$ cat config.mk
export PLATFORM = ihp-sg13g2
export DESIGN_NAME = itp_player_flat
export DESIGN_NICKNAME = d
export VERILOG_FILES = /design/src/rtl/itp_player_if.sv /design/src/rtl/itp_player.sv /design/src/flat_wrapper.sv
export SDC_FILE = /design/constraint.sdc
export NUM_CORES = 1
export LEC_CHECK = 0
export BUFFER_PORTS_ARGS = -buffer_cell sg13g2_buf_2
export CORE_UTILIZATION = 55
export DETAILED_ROUTE_END_ITERATION = 8
export GPL_TIMING_DRIVEN = 1
export HOLD_SLACK_MARGIN = 0.06
export PLACE_DENSITY_LB_ADDON = 0.25
export SKIP_LAST_GASP = 1
export SYNTH_ARGS = -nofsm -noshare
export SYNTH_HDL_FRONTEND = slang
export SYNTH_SLANG_ARGS = --single-unit
$ cat constraint.sdc
create_clock -name i_clk -period 18.3 [get_ports i_clk]
set_input_delay 0.915 -clock i_clk [delete_from_list [all_inputs] [get_ports i_clk]]
set_output_delay 0.915 -clock i_clk [all_outputs]
set_load 0.02 [all_outputs]
$ cat src/rtl/itp_player_if.sv
// Sample/DAC bus between the playback engine and its environment.
interface itp_player_if;
  logic        i_start;
  logic        i_stop;
  logic [2:0]  i_speed;
  logic        i_mode;
  logic        i_smp_valid;
  logic [15:0] i_smp_data;
  logic        o_smp_ready;
  logic        i_dac_req;
  logic [15:0] o_dac_data;
  logic        o_dac_valid;
  logic        o_underrun;
  logic        o_busy;

  // Environment side: drives control, samples and DAC requests.
  modport master (
    output i_start, i_stop, i_speed, i_mode, i_smp_valid, i_smp_data, i_dac_req,
    input  o_smp_ready, o_dac_data, o_dac_valid, o_underrun, o_busy
  );

  // Player side.
  modport slave (
    input  i_start, i_stop, i_speed, i_mode, i_smp_valid, i_smp_data, i_dac_req,
    output o_smp_ready, o_dac_data, o_dac_valid, o_underrun, o_busy
  );
endinterface

$ cat src/rtl/itp_player.sv
// Sample player: buffers two upstream samples and emits one output per DAC slot,
// slowed down by N = speed+1 with either sample-hold or linear interpolation.
module itp_player (
  input logic         i_clk,
  input logic         i_rst_n,
  itp_player_if.slave bus
);
  localparam int unsigned DW = 16;
  localparam int unsigned PW = 40;

  typedef enum logic [1:0] {IDLE, FILL0, FILL1, PLAY} state_t;

  state_t               state;
  logic signed [DW-1:0] s0;
  logic signed [DW-1:0] s1;
  logic                 s1_vld;
  logic [2:0]           k;
  logic [2:0]           speed_l;
  logic                 mode_l;
  logic [DW-1:0]        dac_data;
  logic                 dac_valid;
  logic                 underrun;

  logic                 smp_ready;
  logic                 accept;
  logic                 is_underrun;
  logic [15:0]          r_n;
  logic signed [16:0]   d;
  logic signed [PW-1:0] d_ext;
  logic signed [PW-1:0] k_ext;
  logic signed [PW-1:0] r_ext;
  logic signed [PW-1:0] prod;
  logic signed [DW-1:0] interp;
  logic signed [DW-1:0] lin_val;
  logic signed [DW-1:0] out_val;

  // Reciprocal of N in Q15, rounded to nearest.
  always_comb begin
    r_n = 16'd32768;
    case (speed_l)
      3'd0: r_n = 16'd32768;
      3'd1: r_n = 16'd16384;
      3'd2: r_n = 16'd10923;
      3'd3: r_n = 16'd8192;
      3'd4: r_n = 16'd6554;
      3'd5: r_n = 16'd5461;
      3'd6: r_n = 16'd4681;
      3'd7: r_n = 16'd4096;
      default: r_n = 16'd32768;
    endcase
  end

  // Handshake, underrun detection and interpolated output value.
  always_comb begin
    smp_ready   = (state == FILL0) || (state == FILL1) || ((state == PLAY) && !s1_vld);
    accept      = bus.i_smp_valid && smp_ready;
    is_underrun = !s1_vld && ((k == speed_l) || (mode_l && (k != 3'd0)));
    d           = {s1[DW-1], s1} - {s0[DW-1], s0};
    d_ext       = {{(PW-17){d[16]}}, d};
    k_ext       = {{(PW-3){1'b0}}, k};
    r_ext       = {{(PW-16){1'b0}}, r_n};
    prod        = d_ext * k_ext * r_ext;
    interp      = DW'(prod >>> 15);
    lin_val     = s0 + interp;
    out_val     = (mode_l && !is_underrun) ? lin_val : s0;
  end

  // Playback state machine with registered DAC outputs.
  always_ff @(posedge i_clk or negedge i_rst_n) begin
    if (!i_rst_n) begin
      state     <= IDLE;
      s0        <= '0;
      s1        <= '0;
      s1_vld    <= 1'b0;
      k         <= '0;
      speed_l   <= '0;
      mode_l    <= 1'b0;
      dac_data  <= '0;
      dac_valid <= 1'b0;
      underrun  <= 1'b0;
    end else begin
      dac_valid <= 1'b0;
      underrun  <= 1'b0;
      if (bus.i_stop) begin
        state  <= IDLE;
        s1_vld <= 1'b0;
        k      <= '0;
      end else begin
        case (state)
          IDLE: begin
            if (bus.i_start) begin
              state   <= FILL0;
              speed_l <= bus.i_speed;
              mode_l  <= bus.i_mode;
              s1_vld  <= 1'b0;
              k       <= '0;
            end
          end
          FILL0: begin
            if (accept) begin
              s0    <= bus.i_smp_data;
              state <= FILL1;
            end
          end
          FILL1: begin
            if (accept) begin
              s1     <= bus.i_smp_data;
              s1_vld <= 1'b1;
              k      <= '0;
              state  <= PLAY;
            end
          end
          PLAY: begin
            // Acceptance only happens with s1 empty, advance only with s1 full.
            if (accept) begin
              s1     <= bus.i_smp_data;
              s1_vld <= 1'b1;
            end
            if (bus.i_dac_req) begin
              dac_valid <= 1'b1;
              dac_data  <= out_val;
              if (is_underrun) begin
                underrun <= 1'b1;
              end else if (k < speed_l) begin
                k <= k + 3'd1;
              end else begin
                s0     <= s1;
                s1_vld <= 1'b0;
                k      <= '0;
              end
            end
          end
          default: state <= IDLE;
        endcase
      end
    end
  end

  assign bus.o_smp_ready = smp_ready;
  assign bus.o_dac_data  = dac_data;
  assign bus.o_dac_valid = dac_valid;
  assign bus.o_underrun  = underrun;
  assign bus.o_busy      = (state != IDLE);
endmodule

$ cat src/flat_wrapper.sv
// flat-port wrapper written by rule: the top's interface ports become plain ports
module itp_player_flat 
  (i_clk, i_rst_n, bus_i_start, bus_i_stop, bus_i_speed, bus_i_mode, bus_i_smp_valid, bus_i_smp_data, bus_i_dac_req, bus_o_smp_ready, bus_o_dac_data, bus_o_dac_valid, bus_o_underrun, bus_o_busy);
  itp_player_if bus_i ();
  input logic i_clk;
  input logic i_rst_n;
  input wire logic [$bits(bus_i.i_start)-1:0] bus_i_start;
  input wire logic [$bits(bus_i.i_stop)-1:0] bus_i_stop;
  input wire logic [$bits(bus_i.i_speed)-1:0] bus_i_speed;
  input wire logic [$bits(bus_i.i_mode)-1:0] bus_i_mode;
  input wire logic [$bits(bus_i.i_smp_valid)-1:0] bus_i_smp_valid;
  input wire logic [$bits(bus_i.i_smp_data)-1:0] bus_i_smp_data;
  input wire logic [$bits(bus_i.i_dac_req)-1:0] bus_i_dac_req;
  output wire logic [$bits(bus_i.o_smp_ready)-1:0] bus_o_smp_ready;
  output wire logic [$bits(bus_i.o_dac_data)-1:0] bus_o_dac_data;
  output wire logic [$bits(bus_i.o_dac_valid)-1:0] bus_o_dac_valid;
  output wire logic [$bits(bus_i.o_underrun)-1:0] bus_o_underrun;
  output wire logic [$bits(bus_i.o_busy)-1:0] bus_o_busy;
  assign bus_i.i_start = bus_i_start;
  assign bus_i.i_stop = bus_i_stop;
  assign bus_i.i_speed = bus_i_speed;
  assign bus_i.i_mode = bus_i_mode;
  assign bus_i.i_smp_valid = bus_i_smp_valid;
  assign bus_i.i_smp_data = bus_i_smp_data;
  assign bus_i.i_dac_req = bus_i_dac_req;
  assign bus_o_smp_ready = bus_i.o_smp_ready;
  assign bus_o_dac_data = bus_i.o_dac_data;
  assign bus_o_dac_valid = bus_i.o_dac_valid;
  assign bus_o_underrun = bus_i.o_underrun;
  assign bus_o_busy = bus_i.o_busy;
  itp_player u_core (.i_clk(i_clk), .i_rst_n(i_rst_n), .bus(bus_i));
endmodule
# Yosys cells after proc, flatten, opt, wreduce, memory -nomap -nowiden

Memories as Yosys holds them, arrays and structs flattened.
Index checks and enable logic that the tools add are counted.

Bits in registers: 60
ROM bits: 128
Input bits: 26
Output and inout bits: 20
Word-level logic and storage cells: 87
Memories kept: 1

Add/sub/neg operators: 3
$mul: 2
Magnitude comparators: 1
Eq/ne operators: 13
Muxes and demuxes: 32
Bitwise logic cells: 1
Reduce and logical (&&, ||, !) cells: 24

Memories:

| name            | depth | width | read ports | clocked after memory_dff | write ports | line             | RTL |
|---|---|---|---|---|---|---|---|
| (no name shown) | 8     | 16    | 1          | 0                        | 0           | itp_player.sv:40 | `case (speed_l)` |

Operator list:

| operator                                      | count |
|---|---|
| two-way mux 16 bit                            | 5 |
| multiplier 40 x 17 -> 31 bit                  | 1 |
| case mux 16 bit (2 select lines)              | 1 |
| multiplier 17 x 4 -> 21 bit                   | 1 |
| two-way mux 3 bit                             | 6 |
| subtractor 16 x 16 -> 17 bit                  | 1 |
| adder 16 bit                                  | 1 |
| two-way mux 1 bit                             | 13 |
| != test 3 bit, second input constant          | 3 |
| case mux 3 bit (3 select lines)               | 1 |
| AND reduction 3 bit                           | 3 |
| two-way mux 2 bit                             | 4 |
| nonzero test 4 bit                            | 2 |
| != test 2 bit, second input constant          | 3 |
| != test 3 x 2 -> 1 bit, second input constant | 2 |
| case mux 2 bit (3 select lines)               | 1 |
| AND reduction 6 bit                           | 1 |
| logical AND 1 bit                             | 5 |
| AND reduction 5 bit                           | 1 |
| equality test 2 bit, second input constant    | 2 |
| AND reduction 4 bit                           | 1 |
| nonzero test 2 bit                            | 2 |
| adder 3 x 1 -> 3 bit, second input constant   | 1 |
| equality test 3 bit                           | 1 |
| 11 further kinds                              | 14 |

# Longest topological paths before layout

Word-level depth: 10
Gate-level depth with buffers: 63

# Worst setup path before layout

Ideal clock, no wire load.

Path kind: register -> register
From: register u_core.s0[0]
To: register u_core.dac_data[15], in the netlist u_core.bus.o_dac_data[15]
Setup time: 0.126 ns
Arrival time: 6.534 ns
Setup slack: 11.640 ns
Cell stages (with the launch flop): 61
Buffers on the path: 15
Clock period less this slack: 6.660 ns
Cells stage by stage: dfrbpq_1 > buf_8 > nor2b_2 > buf_8 > a21o_1 > buf_4 > a221oi_1 > buf_1 > or2_1 > buf_4 > mux2_1 > a221oi_1 > nor3_1 > buf_4 > o21ai_1 > buf_8 > nand3_1 > buf_4 > [25 not listed] > a21oi_1 > o21ai_1 > nand3_1 > and4_1 > buf_2 > o21ai_1 > buf_2 > nand2b_1 > a221oi_1 > nor4_2 > o21ai_1 > a21oi_2 > a21o_1 > a22oi_1 > or3_1 > a21oi_2 > xnor2_1 > o21ai_1

Cells in the longest elaborated chain, start to end: 5

RTL lines:

| item                         | line              | RTL |
|---|---|---|
| from (decl)                  | itp_player.sv:14  | `logic signed [DW-1:0] s0;` |
| from (signal assigned)       | itp_player.sv:101 | `s0 <= bus.i_smp_data;` |
| subtractor 16 x 16 -> 17 bit | itp_player.sv:58  | `d = {s1[DW-1], s1} - {s0[DW-1], s0};` |
| multiplier 17 x 4 -> 21 bit  | itp_player.sv:62  | `prod = d_ext * k_ext * r_ext;` |
| multiplier 40 x 17 -> 31 bit | itp_player.sv:62  |  |
| adder 16 bit *               | itp_player.sv:64  | `lin_val = s0 + interp;` |
| two-way mux 16 bit *         | itp_player.sv:65  | `out_val = (mode_l && !is_underrun) ? lin_val : s0;` |
| to (signal assigned)         | itp_player.sv:121 | `dac_data <= out_val;` |
| to (decl)                    | itp_player.sv:20  | `logic [DW-1:0] dac_data;` |

Every way passes the cells marked *; elsewhere a longest branch is shown, timed or not.
A chain may end at the register's enable or synchronous reset.

# Final worst setup path

Same ends and word-level chain as after synthesis.

==> results_dict.tcl <==
set metrics [dict create \
    cts_tree "done" \
    ys.flop_type "dfrbpq_1" \
    post-cts-setup-buffers 0 \
    htreeDepth 4 \
    cp_num_buf_inv 2 \
    dpl.hpwl_mm 80.3 \
    drv_fanout 1 \
    num_rows 68 \
    fin_tns_setup_ns 0 \
    r2r_slack_ns 9.34 \
    synth_top_area_cell "xnor2_1" \
    globalplace.congestion 0.567 \
    area_growth_pct -3.39 \
    cp_max_fo 8 \
    status "finished with violations" \
    gr-max-usage-layer "Metal2" \
    maxSlewViolCount 0 \
    io_buffers 45 \
    ys_ff_latch 60 \
    grt_use_metal3 0.219 \
    drive_gt1_frac 0.0311 \
    vias 24800 \
    cp-end-kind "register" \
    grt_use_metal4 0.0133 \
    synth_seq_area_share 0.0779 \
    finalCritPeriodShare 0.489 \
    hold_path_end "u_core.bus.o_dac_data[6]" \
    maxCapViolations 0 \
    mappedNetlistArea_sq_um 37700 \
    core-area_sq_um 67200 \
    drtAntennaViolNets 0 \
    violations "fanout limit" \
    cpMaxStageDelayCell "a221oi_1" \
    hold_class "reg -> reg" \
    cp.arrival_ns 9.13 \
    path_clk_slew_ns 0.03 \
    fill_cells 4103 \
    clkLatencyLatePin_ns 0.30 \
    synth_area_leaders "xnor2_1, o21ai_1, dfrbpq_1, nand2_1, nor2_1" \
    antenna_found_initial 0 \
    ctsHoldBuffers 0 \
    worstPathRequired_ns 18.48 \
    drc 0 \
    critPathMostFrequentCell "o21ai_1" \
    grt_pass1_vias 22900 \
    die_x_um 297 \
    startpoint "u_core.s0[0]" \
    min_path_cells 2 \
    grt_use_metal2 0.339 \
    max_freq_mhz 112 \
    cts_buffers 17 \
    drt-initial-drc-count 2430 \
    finalClockSkew_ns 0.00633 \
    finalHoldViolCount 0 \
    wirelength_mm 97.4 \
    reg2reg_from "u_core.s0[0]" \
    critPathLaunchType "register" \
    initial_utilization 0.561 \
    synth_cell_types 37 \
    synthCells 3528 \
    holdWs_ns 0.282 \
    max_slew.worst_pin.slew_ns 0.642 \
    nWellTaps 0 \
    final_nets 3372 \
    overflow 0 \
    p_leak_nw 2050 \
    r2r_end "u_core.bus.o_dac_data[15]" \
    cts_resized 0 \
    detail_route.first_pass.iterations 5 \
    cts_root_buf "buf_8" \
    cts_sinks 60 \
    post-route-util 0.542 \
    clockBufferDepth 2 \
    yosys_warnings 1 \
    antenna_cells 0 \
    peakVddDrop_v 0.00100 \
    synth.avg_cell_area_sq_um 10.7 \
    crit_type "reg -> reg" \
    detail_route.vias_per_cell 7.41 \
    min-delay-start "u_core.bus.o_dac_data[6]" \
    setup_violations 0 \
    grt_max_degree 17 \
    p_per_area_nw_per_um2 24.1 \
    die_area_sq_um 88100 \
    synth.net_count 3554 \
    synth_top_area_share 0.119 \
    critical_path.top_delay_family "compound AO/OA/AOI/OAI gates" \
    period_needed_ns 8.96 \
    slowest_delay_ns 0.50 \
    rr_worst_depth 46 \
    die_h_um 297 \
    grt_usage 0.141 \
    wl_per_cell_um 29.1 \
    ios 46 \
    slew_headroom 0.744 \
    grt_pass1_wl_mm 151 \
    rsz0062_at_grt "no" \
]
worst register-to-register path, delay by kind of cell, from the launching register on:
kind	cells	stage delay, ns
compound gates	21	3.75
flops	1	0.27
mux	1	0.27
simple gates	15	2.62
buf+inv	2	0.41
xor+xnor	7	1.55
area by class of cell:
| type | instances | area [sq um] | area share |
|---|---|---|---|
| clock buffer | 17 | 749 | 0.0206 |
| sequential | 60 | 2940 | 0.0806 |
| clock inverter | 4 | 21.8 | 0.000597 |
| timing repair buffer | 259 | 1960 | 0.0538 |
| inverter | 90 | 492 | 0.0135 |
| multi-input combinational | 2918 | 30300 | 0.831 |
how the worst max path moves through the flow:
| stage | end | slack (ns) | depth (start not counted) |
|---|---|---|---|
| after global placement | u_core.bus.o_dac_data[15] | 9.84 | 46 |
| after floorplan | u_core.bus.o_dac_data[15] | 11.64 | 60 |
| final | u_core.bus.o_dac_data[15] | 9.34 | 46 |
| after global routing | u_core.bus.o_dac_data[15] | 8.64 | 48 |
| after CTS | u_core.bus.o_dac_data[15] | 9.56 | 46 |
| after detailed placement | u_core.bus.o_dac_data[15] | 9.63 | 46 |
Yosys cell counts, drive strengths merged, types with 26 or more instances:
library cell / count
o21ai: 337
dfrbpq: 60
xnor2: 308
a21oi: 283
nor2b: 60
nor3: 98
mux2: 90
nand3b: 26
inv: 90
or2: 59
and3: 28
buf: 460
a21o: 106
nand2b: 99
nand2: 372
a22oi: 105
nand3: 149
nor4: 50
nor2: 339
nand4: 58
a221oi: 90
and2: 85
xor2: 111
power by group:
part / switching, mW / total [mW] / internal (mW)
Sequential: 0.0233 / 0.240 / 0.216
Combinational: 0.310 / 0.453 / 0.143
Clock: 0.0533 / 0.186 / 0.131
Total: 0.386 / 0.879 / 0.490
flip-flops by register name (all words and copies together) (netlist names):
| name | flops |
|---|---|
| u_core.s1 | 16 |
| u_core.s0 | 16 |
| u_core.speed_l | 3 |
| u_core.mode_l | 1 |
| u_core.bus.o_dac_valid | 1 |
| u_core.state | 2 |
| u_core.s1_vld | 1 |
| u_core.k | 3 |
| u_core.bus.o_dac_data | 16 |
| u_core.bus.o_underrun | 1 |
routing by layer:
layer   part of all wire  routed length, um
Metal5             0.013               1250
Metal3              0.43              42000
Metal2              0.45              43800
Metal4              0.11              10400
metrics by stage:
step | instance area (sq um) | power [mW] | setup WS, ns | cells
after floorplan | 37700 | 0.593 | 11.64 | 3528
after global placement | 35700 | 0.666 | 9.84 | 3327
after detailed placement | 35700 | 0.676 | 9.63 | 3327
after CTS | 36400 | 0.865 | 9.56 | 3348
after global routing | 36400 | 0.925 | 8.64 | 3348
final | 36400 | 0.879 | 9.34 | 3348
cell usage in the layout (no fill, tap or decap), types with 58 or more instances in the layout:
cell type  instances
nand2_1          368
o21ai_1          337
nor2_1           337
xnor2_1          308
a21oi_1          266
buf_1            214
nand3_1          149
xor2_1           111
a21o_1           106
a22oi_1          105
nand2b_1          99
inv_1             93
nor3_1            91
a221oi_1          90
mux2_1            90
and2_1            85
dfrbpq_1          60
or2_1             59
nor2b_1           59
nand4_1           58
kinds of logic (layout without fill, tap and decap cells):
family | count (synthesis) | in the layout | synth area share
simple gates | 1488 | 1488 | 0.346
compound gates | 921 | 921 | 0.252
buf+inv | 550 | 370 | 0.119
xor+xnor | 419 | 419 | 0.161
mux | 90 | 90 | 0.0433
flops | 60 | 60 | 0.0779
No activity file was read; power rests on OpenSTA's default activity.
